`config.mk`:
```
export PLATFORM = ihp-sg13g2
export DESIGN_NAME = keypad_scanner
export DESIGN_NICKNAME = d
export VERILOG_FILES = /design/src/rtl/keypad_pkg.sv /design/src/rtl/keypad_frame_scan.sv /design/src/rtl/keypad_scanner.sv
export SDC_FILE = /design/constraint.sdc
export NUM_CORES = 1
export LEC_CHECK = 0
export BUFFER_PORTS_ARGS = -buffer_cell sg13g2_buf_1
export CAP_MARGIN = 20
export CORE_MARGIN = 18
export CORE_UTILIZATION = 55
export CTS_BUF_LIST = sg13g2_buf_2 sg13g2_buf_4 sg13g2_buf_8
export CTS_CLUSTER_DIAMETER = 80
export CTS_CLUSTER_SIZE = 5
export DETAILED_ROUTE_END_ITERATION = 8
export GPL_TIMING_DRIVEN = 0
export PLACE_DENSITY = 0.75
export SLEW_MARGIN = 20
export SYNTH_ARGS = -nofsm -noshare
export SYNTH_HDL_FRONTEND = slang
export SYNTH_HIERARCHICAL = 1
export SYNTH_SLANG_ARGS = --single-unit
```
`constraint.sdc`:
```
create_clock -name clk_div -period 2.55 [get_ports clk_div]
set_clock_uncertainty 0.1 [all_clocks]
set_input_delay 0.51 -clock clk_div [delete_from_list [all_inputs] [get_ports clk_div]]
set_output_delay 0.51 -clock clk_div [all_outputs]
set_load 0.05 [all_outputs]
```
`src/rtl/keypad_pkg.sv`:
```
`default_nettype none
// ============================================================================
// Module   : keypad_pkg
// Brief    : Shared types and constants for the 4x4 keypad scanner.
// Revision : 1.0 - initial release
// ============================================================================
package keypad_pkg;

    typedef enum logic [1:0] {
        ST_IDLE     = 2'd0,
        ST_DEBOUNCE = 2'd1,
        ST_PRESSED  = 2'd2,
        ST_RELEASE  = 2'd3
    } scan_state_t;

    typedef enum logic [1:0] {
        FR_NONE  = 2'd0,
        FR_HIT   = 2'd1,
        FR_MULTI = 2'd2
    } frame_result_t;

    localparam int c_frame_len = 16;

    // Indexed by {row, col}; entry 0 is row 0 / col 0 ('1').
    localparam logic [15:0][3:0] c_key_map = {
        4'hD, 4'hF, 4'h0, 4'hE,
        4'hC, 4'h9, 4'h8, 4'h7,
        4'hB, 4'h6, 4'h5, 4'h4,
        4'hA, 4'h3, 4'h2, 4'h1
    };

    function automatic logic [3:0] key_lookup(input logic [1:0] row, input logic [1:0] col);
        return c_key_map[{row, col}];
    endfunction

endpackage
`default_nettype wire

```
`src/rtl/keypad_frame_scan.sv`:
```
`default_nettype none
// ============================================================================
// Module   : keypad_frame_scan
// Brief    : Row synchronizer, column drive and per-frame hit/multi detection.
// Revision : 1.0 - initial release
// ============================================================================
module keypad_frame_scan
    import keypad_pkg::*;
(
    input  logic       clk_div,
    input  logic       rst,
    input  logic [3:0] keypad_row,
    output logic [3:0] keypad_col,
    output logic       frame_end,
    output logic [1:0] frame_result,
    output logic [3:0] frame_code
);

    logic [3:0] r_row_meta;
    logic [3:0] r_row_sync;
    logic [1:0] r_phase;
    logic [1:0] r_col_idx;
    logic [1:0] r_low_cnt;
    logic [3:0] r_code;

    logic       w_sample;
    logic [3:0] w_low;
    logic [2:0] w_col_lows;
    logic [1:0] w_row_idx;
    logic [2:0] w_sum;
    logic [1:0] w_low_total;
    logic [3:0] w_code_next;

    always_ff @(posedge clk_div or negedge rst) begin
        if (!rst) begin
            r_row_meta <= 4'b1111;
            r_row_sync <= 4'b1111;
            r_phase    <= 2'd0;
            r_col_idx  <= 2'd0;
            r_low_cnt  <= 2'd0;
            r_code     <= 4'h0;
        end else begin
            r_row_meta <= keypad_row;
            r_row_sync <= r_row_meta;
            r_phase    <= r_phase + 2'd1;
            if (r_phase == 2'd3) begin
                r_col_idx <= r_col_idx + 2'd1;
            end
            if (frame_end) begin
                r_low_cnt <= 2'd0;
                r_code    <= 4'h0;
            end else if (w_sample) begin
                r_low_cnt <= w_low_total;
                r_code    <= w_code_next;
            end
        end
    end

    always_comb begin
        w_sample   = (r_phase == 2'd3);
        w_low      = ~r_row_sync;
        w_col_lows = 3'd0;
        w_row_idx  = 2'd0;
        if (w_sample) begin
            for (int i = 0; i < 4; i++) begin
                if (w_low[i]) begin
                    w_col_lows = w_col_lows + 3'd1;
                    w_row_idx  = 2'(i);
                end
            end
        end

        // Low count saturates at 2: anything beyond one low sample is a multi frame.
        w_sum       = {1'b0, r_low_cnt} + w_col_lows;
        w_low_total = (w_sum >= 3'd2) ? 2'd2 : w_sum[1:0];

        w_code_next = r_code;
        if ((r_low_cnt == 2'd0) && (w_col_lows == 3'd1)) begin
            w_code_next = key_lookup(w_row_idx, r_col_idx);
        end

        frame_end  = ({r_col_idx, r_phase} == 4'(c_frame_len - 1));
        frame_code = w_code_next;
        case (w_low_total)
            2'd0:    frame_result = FR_NONE;
            2'd1:    frame_result = FR_HIT;
            default: frame_result = FR_MULTI;
        endcase

        keypad_col = ~(4'b0001 << r_col_idx);
    end

endmodule
`default_nettype wire

```
`src/rtl/keypad_scanner.sv`:
```
`default_nettype none
// ============================================================================
// Module   : keypad_scanner
// Brief    : 4x4 keypad scanner with frame-level debounce and key strobe.
// Revision : 1.0 - initial release
// ============================================================================
module keypad_scanner
    import keypad_pkg::*;
#(
    parameter int DEBOUNCE_SCANS = 4
)
(
    input  logic       clk_div,
    input  logic       rst,
    input  logic [3:0] keypad_row,
    output logic [3:0] keypad_col,
    output logic [3:0] key_code,
    output logic       key_valid,
    output logic       key_held
);

    localparam logic [2:0] c_debounce = 3'(DEBOUNCE_SCANS);

    logic        w_frame_end;
    logic [1:0]  w_frame_result;
    logic [3:0]  w_frame_code;

    scan_state_t r_state;
    scan_state_t w_state_next;
    logic [2:0]  r_cnt;
    logic [2:0]  w_cnt_next;
    logic [2:0]  w_cnt_inc;
    logic [3:0]  r_cand;
    logic [3:0]  w_cand_next;
    logic [3:0]  r_key_code;
    logic [3:0]  w_key_code_next;
    logic        r_key_valid;
    logic        w_key_valid_next;
    logic        r_key_held;
    logic        w_key_held_next;
    logic        w_hit;
    logic        w_none;
    logic        w_accept;

    keypad_frame_scan u_frame_scan (
        .clk_div      (clk_div),
        .rst          (rst),
        .keypad_row   (keypad_row),
        .keypad_col   (keypad_col),
        .frame_end    (w_frame_end),
        .frame_result (w_frame_result),
        .frame_code   (w_frame_code)
    );

    always_ff @(posedge clk_div or negedge rst) begin
        if (!rst) begin
            r_state     <= ST_IDLE;
            r_cnt       <= 3'd0;
            r_cand      <= 4'h0;
            r_key_code  <= 4'h0;
            r_key_valid <= 1'b0;
            r_key_held  <= 1'b0;
        end else begin
            r_state     <= w_state_next;
            r_cnt       <= w_cnt_next;
            r_cand      <= w_cand_next;
            r_key_code  <= w_key_code_next;
            r_key_valid <= w_key_valid_next;
            r_key_held  <= w_key_held_next;
        end
    end

    always_comb begin
        w_state_next     = r_state;
        w_cnt_next       = r_cnt;
        w_cand_next      = r_cand;
        w_key_code_next  = r_key_code;
        w_key_valid_next = 1'b0;
        w_accept         = 1'b0;
        w_cnt_inc        = r_cnt + 3'd1;
        w_hit            = (w_frame_result == FR_HIT);
        w_none           = (w_frame_result == FR_NONE);

        // Decisions are made only on whole frames; mid-frame cycles just hold.
        if (w_frame_end) begin
            case (r_state)
                ST_IDLE: begin
                    if (w_hit) begin
                        w_cand_next = w_frame_code;
                        w_cnt_next  = 3'd1;
                        if (c_debounce == 3'd1) begin
                            w_state_next = ST_PRESSED;
                            w_accept     = 1'b1;
                        end else begin
                            w_state_next = ST_DEBOUNCE;
                        end
                    end
                end
                ST_DEBOUNCE: begin
                    if (w_hit) begin
                        if (w_frame_code == r_cand) begin
                            w_cnt_next = w_cnt_inc;
                            if (w_cnt_inc == c_debounce) begin
                                w_state_next = ST_PRESSED;
                                w_accept     = 1'b1;
                            end
                        end else begin
                            w_cand_next = w_frame_code;
                            w_cnt_next  = 3'd1;
                        end
                    end else begin
                        w_state_next = ST_IDLE;
                        w_cnt_next   = 3'd0;
                    end
                end
                ST_PRESSED: begin
                    if (w_none) begin
                        if (c_debounce == 3'd1) begin
                            w_state_next = ST_IDLE;
                            w_cnt_next   = 3'd0;
                        end else begin
                            w_state_next = ST_RELEASE;
                            w_cnt_next   = 3'd1;
                        end
                    end
                end
                ST_RELEASE: begin
                    if (w_none) begin
                        w_cnt_next = w_cnt_inc;
                        if (w_cnt_inc == c_debounce) begin
                            w_state_next = ST_IDLE;
                            w_cnt_next   = 3'd0;
                        end
                    end else begin
                        w_state_next = ST_PRESSED;
                    end
                end
                default: begin
                    w_state_next = ST_IDLE;
                    w_cnt_next   = 3'd0;
                end
            endcase
        end

        if (w_accept) begin
            w_key_code_next  = w_cand_next;
            w_key_valid_next = 1'b1;
        end

        w_key_held_next = (w_state_next == ST_PRESSED) || (w_state_next == ST_RELEASE);
    end

    assign key_code  = r_key_code;
    assign key_valid = r_key_valid;
    assign key_held  = r_key_held;

endmodule
`default_nettype wire
```
**Word-level counts from Yosys, hierarchy flattened**

Memory sizes are Yosys's and may differ from the RTL's.
Index checks and enable logic that the tools add are counted.

- Register bits: 33
- Bits in read-only memories: 64
- Input bits: 6
- Output and inout bits: 10
- Logic and storage cells: 95
- Memories kept: 1

Memory list:

| memory | words | width | read ports | clocked after Yosys merged registers in | wr ports | RTL line | RTL |
|---|---|---|---|---|---|---|---|
| (no name shown) | 16 | 4 | 1 | 0 | 0 | keypad_pkg.sv:33 | `return c_key_map[{row, col}];` |

- Add/sub/neg operators: 7
- Order comparisons: 2
- Equal/unequal tests: 15
- Shift-type cells: 1
- Muxes and demuxes: 47
- Bitwise operators: 2
- Reduce and logical (&&, ||, !) cells: 8

Operators by type and width:

| kind | count |
|---|---|
| $mux 3 | 13 |
| $mux 4 | 8 |
| $mux 2 | 14 |
| $add 3x1->3 const B | 4 |
| $pmux 3 s4 | 1 |
| $eq 2x2->1 const B | 5 |
| $logic_not 2->1 | 4 |
| $mux 1 | 8 |
| $not 4->4 | 2 |
| $pmux 2 s4 | 1 |
| $pmux 4 s2 | 1 |
| $eq 2x1->1 const B | 3 |
| $ne 2x2->1 const B | 3 |
| $lt 4x5->1 const B | 1 |
| $add 2x1->2 const B | 2 |
| $eq 4x4->1 | 1 |
| $eq 4x4->1 const B | 1 |
| $pmux 2 s2 | 1 |
| $reduce_and 4->1 | 1 |
| $shl 1x2->4 const A | 1 |
| $add 2x3->3 | 1 |
| $eq 3x1->1 const B | 1 |
| $eq 3x3->1 const B | 1 |
| $ge 3x2->1 const B | 1 |
| 3 further kinds | 3 |

**Longest topological paths before layout**

Gate-level depths: netlist of the first run.

- Depth in word-level cells: 23
- Mapped depth: 11

**Cells and area by module**

Netlist of the first run, hierarchy kept.

Modules (own cells, without submodules):

| module | instances | cells each | area an instance (um2) |
|---|---|---|---|
| keypad_frame_scan | 1 | 120 | 1850.6 |
| keypad_scanner | 1 | 70 | 1315.3 |

**Least setup slack after synthesis of the first run**

OpenSTA, ideal clock, no wires.

- Kind: reg2reg
- From: reg u_frame_scan.r_row_sync[1]
- To: reg r_key_code[0] (netlist: key_code[0])
- Data arrival time: 1.549 ns
- Required time: 2.329 ns
- Path slack: 0.780 ns
- Cell stages (with the launch flop): 10
- Clock period less this slack: 1.770 ns
- Path through: dfrbpq_1 xor2_1 a22oi_1 or2_1 o21ai_1 xnor2_1 nand4_1 or3_1 buf_4 mux2_1

RTL lines:

| element | RTL line | RTL |
|---|---|---|
| start: declaration | keypad_frame_scan.sv:20 | `logic [3:0] r_row_sync;` |
| start signal: assignment | keypad_frame_scan.sv:44 | `r_row_sync <= r_row_meta;` |
| $not 4->4 (*) | keypad_frame_scan.sv:61 | `w_low = ~r_row_sync;` |
| $mux 3 | keypad_frame_scan.sv:66 | `if (w_low[i]) begin` |
| $mux 3 | keypad_frame_scan.sv:64 | `if (w_sample) begin` |
| $add 3x1->3 | keypad_frame_scan.sv:67 | `w_col_lows = w_col_lows + 3'd1;` |
| $mux 3 | keypad_frame_scan.sv:66 |  |
| $mux 3 | keypad_frame_scan.sv:64 |  |
| $add 3x1->3 | keypad_frame_scan.sv:67 |  |
| $mux 3 | keypad_frame_scan.sv:66 |  |
| [2 not listed] | -- |  |
| $logic_and 1x1->1 | keypad_frame_scan.sv:78 | `if ((r_low_cnt == 2'd0) && (w_col_lows == 3'd1)) begin` |
| $mux 4 (*) | keypad_frame_scan.sv:78 |  |
| net w_frame_code[1] | keypad_scanner.sv:26 | `logic [3:0] w_frame_code;` |
| $eq 4x4->1 (*) | keypad_scanner.sv:101 | `if (w_frame_code == r_cand) begin` |
| $mux 4 or $mux 1 (tied branches) | keypad_scanner.sv:101 |  |
| $mux 4 or $mux 1 (tied branches) | keypad_scanner.sv:100 | `if (w_hit) begin` |
| $pmux 4 s2 or $mux 1 (tied branches) | keypad_scanner.sv:86 | `case (r_state)` |
| $mux 4 or $mux 1 (tied branches) | keypad_scanner.sv:85 | `if (w_frame_end) begin` |
| end signal: assignment | keypad_scanner.sv:67 | `r_key_code <= w_key_code_next;` |
| end: declaration | keypad_scanner.sv:35 | `logic [3:0] r_key_code;` |

The timed path passes the listed nets; every way through them passes the cells marked *. The select of a mux whose other input is x is not followed.
A chain may end at the register's enable or synchronous reset.

**Final worst setup path of the first run**

- From: reg u_frame_scan.r_row_sync[2]
- To: reg r_key_code[3] (netlist: key_code[3])

RTL lines:

| element | RTL line |
|---|---|
| $not 4->4 (*) | keypad_frame_scan.sv:61 |
| $mux 3 | keypad_frame_scan.sv:66 |
| $mux 3 | keypad_frame_scan.sv:64 |
| $add 3x1->3 | keypad_frame_scan.sv:67 |
| $mux 3 | keypad_frame_scan.sv:66 |
| $mux 3 | keypad_frame_scan.sv:64 |
| $eq 3x1->1 | keypad_frame_scan.sv:78 |
| $logic_and 1x1->1 | keypad_frame_scan.sv:78 |
| $mux 4 (*) | keypad_frame_scan.sv:78 |
| net w_frame_code[1] | keypad_scanner.sv:26 |
| $eq 4x4->1 (*) | keypad_scanner.sv:101 |
| $mux 4 or $mux 1 (tied branches) | keypad_scanner.sv:101 |
| $mux 4 or $mux 1 (tied branches) | keypad_scanner.sv:100 |
| $pmux 4 s2 or $mux 1 (tied branches) | keypad_scanner.sv:86 |
| $mux 4 or $mux 1 (tied branches) | keypad_scanner.sv:85 |

Marked as above.

==> results.txt, run 1 <==
The slew at the pin with the worst max-slew slack came out at 0.311 ns. The number of vias in the routed layout came out at 1384. The initial core utilization is 58.5%. The number of cells on the worst hold path is 0. The wire length reported by the detailed router is 4800 um.

The final critical path takes up 87.7% of the cycle. The final count of hold timing violations was 0. The post-route cell area is 3480 um^2. The final routed DRC violation total came out at 0. The amount of wire on Metal4 after detailed routing came out at 199 um. The leakage power of the design is 139 nW. The top-level I/O count came out at 16.

The setup TNS is 0 ns. The worst hold path terminates at u_frame_scan/r_row_sync[0]$_DFF_PN1_. For the worst setup path, the data required time is 2.54 ns.

The min-delay analysis places its worst path in the category reg -> reg. The worst-case register-to-register setup slack is 0.31 ns. The worst-case IR drop observed on VDD is 2.32 mV. The cell depth of the worst flop-to-flop path came out at 11. For this run, the slowest stage of the critical path takes 0.23 ns.

The cell total after placement came out at 215. Fill cells in the final layout number 268. Walking the worst path, the cells encountered are buf_8 -> buf_1 -> xor2_1 -> a22oi_1 -> or2_1 -> o21ai_1 -> xnor2_1 -> nand4_1 -> or3_1 -> buf_4 -> mux2_1.

Dividing total power by cell area gives a power density of 272 nW/um^2. In this run the post-CTS setup repair buffer count came out at 0. After the flow finishes, the layout carries non-filler instances totaling 224.

The largest total area in the synthesized netlist belongs to sg13g2_dfrbpq_1. The total global routing overflow is 0. The number of buffers added to fix hold violations after cts is 0. Sorting the synthesized cells by area gives the leading types as sg13g2_dfrbpq_1, sg13g2_mux2_1, sg13g2_o21ai_1. The sort of element at the start of the critical path is a register. The relative slew slack came out at 87.6%.

The sequential-to-total area share from yosys stat came out at 49.5%. Dividing the detail-routed wire length by the instance count gives 21.4 um. By count the netlist is led by sg13g2_dfrbpq_1, sg13g2_inv_1, sg13g2_o21ai_1. The count of buffers added on input and output ports is 15. The worst flop-to-flop path startpoint is u_frame_scan/r_row_sync[2]$_DFF_PN1_. The number of detailed-route iterations in the first pass came out at 4. The depth of the CTS H-tree is 3.

The data arrival time of the critical path is 2.23 ns. The length of routed wiring on Metal2 came out at 2550 um. The wire length of the first global-routing pass came out at 7970 um. The time the final worst path needs with I/O delays and setup is 2.24 ns. Across the run, the number of max-cap violations was 0.

The worst register-to-register path ends at key_code[3]$_DFFE_PN0P_. The wire length on Metal3 is 2050 um. The via count of the first global-routing pass is 1377. The number of diodes added for antenna fixing is 0.

The post-route netlist has 8.93% of its cells at a drive strength greater than 1. From synthesis to final layout, the design area changed by 9.86%. The die area is 12500 um^2. The run finished with clean final reports.

Measured along the x axis, the die boundary spans 112 um. The critical hold path startpoint is u_frame_scan/r_row_meta[0]$_DFF_PN1_. The highest attainable clock frequency came out at 0.447 GHz.

TritonCTS built the clock tree. The final-report max-slew violation count came out at 0. STA classifies the critical path endpoint as a register. The post-layout total power came out at 0.946 mW. After detailed routing, the number of vias per cell comes to 6.18. The floorplan has 19 rows. The fraction of post-synthesis cell area in the top cell type by area came out at 49.5%. The total of warnings raised by yosys came out at 4. Among all cell types in the netlist, the one instantiated most often is sg13g2_dfrbpq_1.

The post-cts resize count is 0. The number of library cell types mapped by synthesis came out at 30. The number of cells produced by synthesis is 190.

The clock tree buffer depth came out at 2. The number of nets still failing antenna checks after routing is 0. The post-layout utilization of the core came out at 64.3%. The HPWL after detailed placement is 3720 um. The number of nets produced by synthesis came out at 196. The post-CTS clock slew at the launch and capture registers of the worst setup and hold paths came out at 0.03 ns. The vertical die dimension is 112 um. The detailed router's first-iteration violation count is 148.

The number of antenna violations at the first check in global routing came out at 0. The design received a total of 0 well taps at floorplan. The final number of setup-violating endpoints came out at 0. Setup repair after global routing left no endpoint under its margin. The floorplan core area came out at 5410 um^2. Entering global routing, the biggest net connects 9 pins. In this run the cell area of the synthesized design comes to 3170 um^2.

The clock sink count came out at 32. In this run, CTS created clock tree buffers numbering 9. In this run the worst path has a maximum fanout of 8. The number of max-fanout violations in the final report is 0.

The count of nets after finishing came out at 232. The congestion estimate from routability-driven global placement came to 0.467. The total routing resource utilization after global routing came out at 5.85%. On the critical path, the stage with the largest delay is an instance of sg13g2_a22oi_1. The worst setup path is of the reg -> reg kind.

In this run the mean area of a mapped cell was 16.7 um^2. In this run, synthesis produced a sequential element count of 32. The insertion delay to the later sink of the worst-skew pair is 0.22 ns. After detailed placement, the total cell area comes to 3350 um^2.

Clock tree synthesis selected as its root buffer the cell sg13g2_buf_4. The dominant synthesized flop cell is sg13g2_dfrbpq_1.
worst max-delay path by stage:
| stage | startpoint | endpoint | depth (start not counted) |
|---|---|---|---|
| 6_report | u_frame_scan/r_row_sync[2]$_DFF_PN1_ | key_code[3]$_DFFE_PN0P_ | 11 |
| 5_1_grt | u_frame_scan/r_row_sync[2]$_DFF_PN1_ | key_code[3]$_DFFE_PN0P_ | 11 |
| 4_1_cts | u_frame_scan/r_row_sync[2]$_DFF_PN1_ | key_code[3]$_DFFE_PN0P_ | 11 |
| 3_5_place_dp | u_frame_scan/r_row_sync[2]$_DFF_PN1_ | key_code[3]$_DFFE_PN0P_ | 11 |
| 3_3_place_gp | u_frame_scan/r_row_sync[1]$_DFF_PN1_ | key_code[1]$_DFFE_PN0P_ | 9 |
| 2_1_floorplan | u_frame_scan/r_row_sync[1]$_DFF_PN1_ | key_code[0]$_DFFE_PN0P_ | 9 |
per-layer routing:
metal   vias to the layer above  part of all wire, %  GRT usage (%)
Metal1                      739                    -              -
Metal2                      606                   53           15.4
Metal3                       39                   43           8.87
Metal4                        0                  4.1              0
Metal5                        -                    0              0
critical path: cells and delay by family (launching register included):
family	cells	cell delay [ns]
XOR/XNOR	2	0.34
AO/OA/AOI/OAI	2	0.43
multiplexers	1	0.14
buffers and inverters	3	0.33
AND/OR/NAND/NOR	3	0.60
flip-flops	1	0.19
sequential cells by signal (all words and copies together), names as in the netlist, 3 cells and up:
signal and count:
key_code 4, r_cand 4, r_cnt 3, u_frame_scan/r_code 4, u_frame_scan/r_row_meta 4, u_frame_scan/r_row_sync 4
cells in the final DEF (no fill, tap or decap), drive strengths merged, types with 3 or more instances in the layout:
cell type  instances
nor2b              8
nor3               5
nand3              5
xnor2              5
nand2             11
nand4              3
a21oi              8
buf               42
and2               6
dfrbpq            32
o21ai             16
or2                7
inv               20
a221oi             5
xor2               5
nor2              11
nand2b             9
mux2              13
a22oi              5
cells by family (layout without fill, tap and decap cells):
kind of cell / count (synthesis) / in the layout / share of synthesized area (%)
muxes: 13 / 13 / 7.68
buffers and inverters: 28 / 62 / 6.25
AOI/OAI and AO/OA: 36 / 36 / 11.7
and+or+nand+nor: 71 / 71 / 20.3
DFF: 32 / 32 / 49.5
xor gates and xnor gates: 10 / 10 / 4.58
cell type report:
| class | instances | area (um^2) | share of cell area (%) |
|---|---|---|---|
| Sequential cell | 32 | 1570 | 45.1 |
| Multi-Input combinational cell | 130 | 1400 | 40.3 |
| Timing Repair Buffer | 25 | 181 | 5.22 |
| Clock buffer | 9 | 131 | 3.76 |
| Inverter | 20 | 109 | 3.13 |
| Buffer | 8 | 88.9 | 2.56 |
power by group:
part / internal (mW) / switching (mW) / total (mW)
clock: 0.129 / 0.106 / 0.235
sequential: 0.679 / 0.00235 / 0.681
combinational: 0.0113 / 0.0189 / 0.0302
total: 0.818 / 0.127 / 0.946
through the flow:
stage	setup WS, ns	hold WS (ns)
2_1_floorplan	0.780	0.0836
3_3_place_gp	0.571	0.0839
3_5_place_dp	0.346	0.0842
4_1_cts	0.337	0.0942
5_1_grt	0.188	0.0966
6_report	0.314	0.0927
(Power assumes the default switching activity.)
==> run 2: changes to the inputs <==
==> constraint.sdc (replaced) <==
create_clock -name clk_div -period 2.55 [get_ports clk_div]
set_clock_uncertainty 0.1 [all_clocks]
set_input_delay 0.1275 -clock clk_div [delete_from_list [all_inputs] [get_ports clk_div]]
set_output_delay 0.1275 -clock clk_div [all_outputs]
set_load 0.05 [all_outputs]
==> run 2 against run 1 <==
Fmax decreased by 0.27%. Die area unchanged. Critical endpoint unchanged. Count of clock-buffer cells in the layout unchanged. Flip-flop and latch count unchanged. Combinational power increased by 12%. Sequential share of layout area decreased by 0.83 points. Worst setup slack got worse by 0.0060 ns. Routed wire length increased by 0.67%.
==> results.txt, run 2 (synthesis results as in run 1) <==
The flow ran to the end, and the final reports show no timing, DRC or antenna violations. The slew at the pin with the worst max-slew slack is 0.312 ns (+0.000804 ns). The fraction of the cycle the final worst path needs came out at 87.9% (+0.24 points). The cell depth of the worst flop-to-flop path was 11 (unchanged). The root buffer cell is sg13g2_buf_4. The power density relative to cell area is 268 nW/um^2 (-1.5%).

The depth of the CTS H-tree is 3 (unchanged). The worst path required time is 2.54 ns (about the same). The wire length of the first global-routing pass was 8060 um (+1.1%).

The final count of hold timing violations is 0 (unchanged). The tap cell instance count is 0 (unchanged). The worst-case register-to-register setup slack is 0.31 ns (about the same). The final number of setup-violating endpoints is 0 (unchanged). The number of vias in the routed layout came out at 1402 (+1.3%). The HPWL after detailed placement came out at 3720 um (unchanged).

The area growth from synthesis to layout is 11.9%. The die area came out at 12500 um^2 (unchanged). STA classifies the critical path startpoint as a register. The floorplan core area is 5410 um^2 (unchanged). The insertion delay to the later sink of the worst-skew pair came to 0.21 ns (about the same). The top-level I/O count was 16 (unchanged). The number of setup buffers added after CTS came to 0 (unchanged). The cell total after placement was 215 (unchanged).

The post-layout utilization of the core is 65.5% (+1.2 points). The time the final worst path needs with I/O delays and setup is 2.24 ns (+0.00601 ns). The critical path starts at u_frame_scan/r_row_sync[2]$_DFF_PN1_. In this run the critical register-to-register path is captured at key_code[3]$_DFFE_PN0P_. The count of nets after finishing is 236 (+1.7%). The placed instance area came out at 3350 um^2 (unchanged). The vertical die dimension was 112 um (unchanged). The worst-case setup margin in the final layout came out at 0.308 ns (-0.00600 ns). The largest net degree at the start of global routing came out at 9 (unchanged). The number of max-fanout violations in the final report is 0 (unchanged). The cell row count came out at 19 (unchanged). The final routed DRC violation total is 0 (unchanged). The worst hold slack after final layout came out at 0.0344 ns (-0.0583 ns).

The initial core utilization came out at 58.5% (unchanged). The detailed router's first-iteration violation count came to 130 (-12%). The largest driver fanout on the critical path came out at 8 (unchanged). Leaving out fill and tap cells, the most frequent cell in the layout is sg13g2_dfrbpq_1. The highest attainable clock frequency came out at 0.446 GHz (-0.27%).

The largest vdd supply drop is 2.05 mV (-12%). The final-report max-slew violation count is 0 (unchanged). The relative slew slack came out at 87.5% (about the same). The die boundary width came out at 112 um (unchanged).

The clock tree buffer depth is 2 (unchanged). The post-layout instance count excluding filler cells is 228 (+1.8%). The wire length reported by the detailed router is 4830 um (+0.67%). The number of buffers added to fix hold violations after cts is 4 (+4). The number of diodes added for antenna fixing came out at 0 (unchanged). The post-cts resize count came out at 0 (unchanged).

The number of antenna violations at the first check in global routing is 0 (unchanged). The routed via count divided by cell count is 6.15 (-0.48%). The post-layout total power is 0.949 mW (+0.33%). The setup TNS came out at 0 ns (unchanged). The worst setup path is captured at a register.

The total of buffers placed on input and output ports came out at 15 (unchanged). The critical path class is reg -> reg. In this run the worst setup path terminates at key_code[3]$_DFFE_PN0P_.

The path class of the lowest-slack min-delay path is in -> async. The number of detailed-route iterations in the first pass came out at 4 (unchanged). The post-CTS clock slew at the launch and capture registers of the worst setup and hold paths came to 0.03 ns (about the same). The number of CTS-inserted buffers was 9 (unchanged).

The post-route cell area came out at 3540 um^2 (+1.9%). The data arrival time of the critical path came to 2.23 ns (about the same). The total routing resource utilization after global routing is 5.90% (+0.050 points). The TritonCTS clock tree is done. The pre-CTS setup slack is 0.346 ns (unchanged). The total global routing overflow is 0 (unchanged).

The leakage power of the design is 137 nW (-2.0%). In the layout the commonest cells are sg13g2_dfrbpq_1, sg13g2_buf_1, sg13g2_inv_1. The via count of the first global-routing pass came out at 1398 (+1.5%). The number of nets still failing antenna checks after routing was 0 (unchanged). The wire length per cell came out at 21.2 um (-1.1%). The clock sink count is 32 (unchanged). The total of max-cap violations came out at 0 (unchanged).

The share of cells above drive strength 1 came out at 8.77% (-0.16 points). The weighted congestion at the end of routability-driven global placement is 0.467 (unchanged). The worst register-to-register path begins at u_frame_scan/r_row_sync[2]$_DFF_PN1_. Setup repair after global routing left no endpoint under its margin.
==> run 2: cell types whose count changed in the layout (fill, tap and decap cells not counted), sizes merged <==
cell | previous run | this run
dlygate4sd3 | 0 | 4
==> run 2: worst min-delay path by stage <==
stage / to / slack (ns) / cells after the start
finish: key_valid$_DFF_PN0_ / 0.03 / 1
floorplan: u_frame_scan/r_row_meta[0]$_DFF_PN1_ / 0.08 / 1
global route: key_valid$_DFF_PN0_ / 0.01 / 1
detailed placement: u_frame_scan/r_row_sync[2]$_DFF_PN1_ / 0.08 / 0
global placement: u_frame_scan/r_row_sync[2]$_DFF_PN1_ / 0.08 / 0
CTS: key_valid$_DFF_PN0_ / 0.03 / 1
==> run 2: metal layers <==
metal	track usage, %	wire length [um]	up-vias	share of wire [%]
Metal1	-	-	747	-
Metal2	15.5	2540	613	53
Metal3	8.93	2090	42	43
Metal4	0	199	0	4.1
Metal5	0	0	-	0
==> run 2: worst max-delay path, stage by stage (launching register included) <==
cell	delay, ns
sg13g2_dfrbpq_1	0.19
sg13g2_buf_8	0.07
sg13g2_buf_1	0.16
sg13g2_xor2_1	0.19
sg13g2_a22oi_1	0.23
sg13g2_or2_1	0.20
sg13g2_o21ai_1	0.20
sg13g2_xnor2_1	0.15
sg13g2_nand4_1	0.22
sg13g2_or3_1	0.18
sg13g2_buf_4	0.10
sg13g2_mux2_1	0.14
==> run 2: power by group <==
group          switching [mW]  internal, mW  total, mW
logic                  0.0193        0.0146     0.0339
clock network           0.105         0.129      0.234
registers             0.00237         0.679      0.681
total                   0.127         0.822      0.949
==> run 2: final cells by class <==
type,count,area (um^2)
clock buffer,9,131
multi-input combinational,130,1400
sequential,32,1570
buffer,8,88.9
timing repair buffer,29,247
fill,263,1870
inverter,20,109
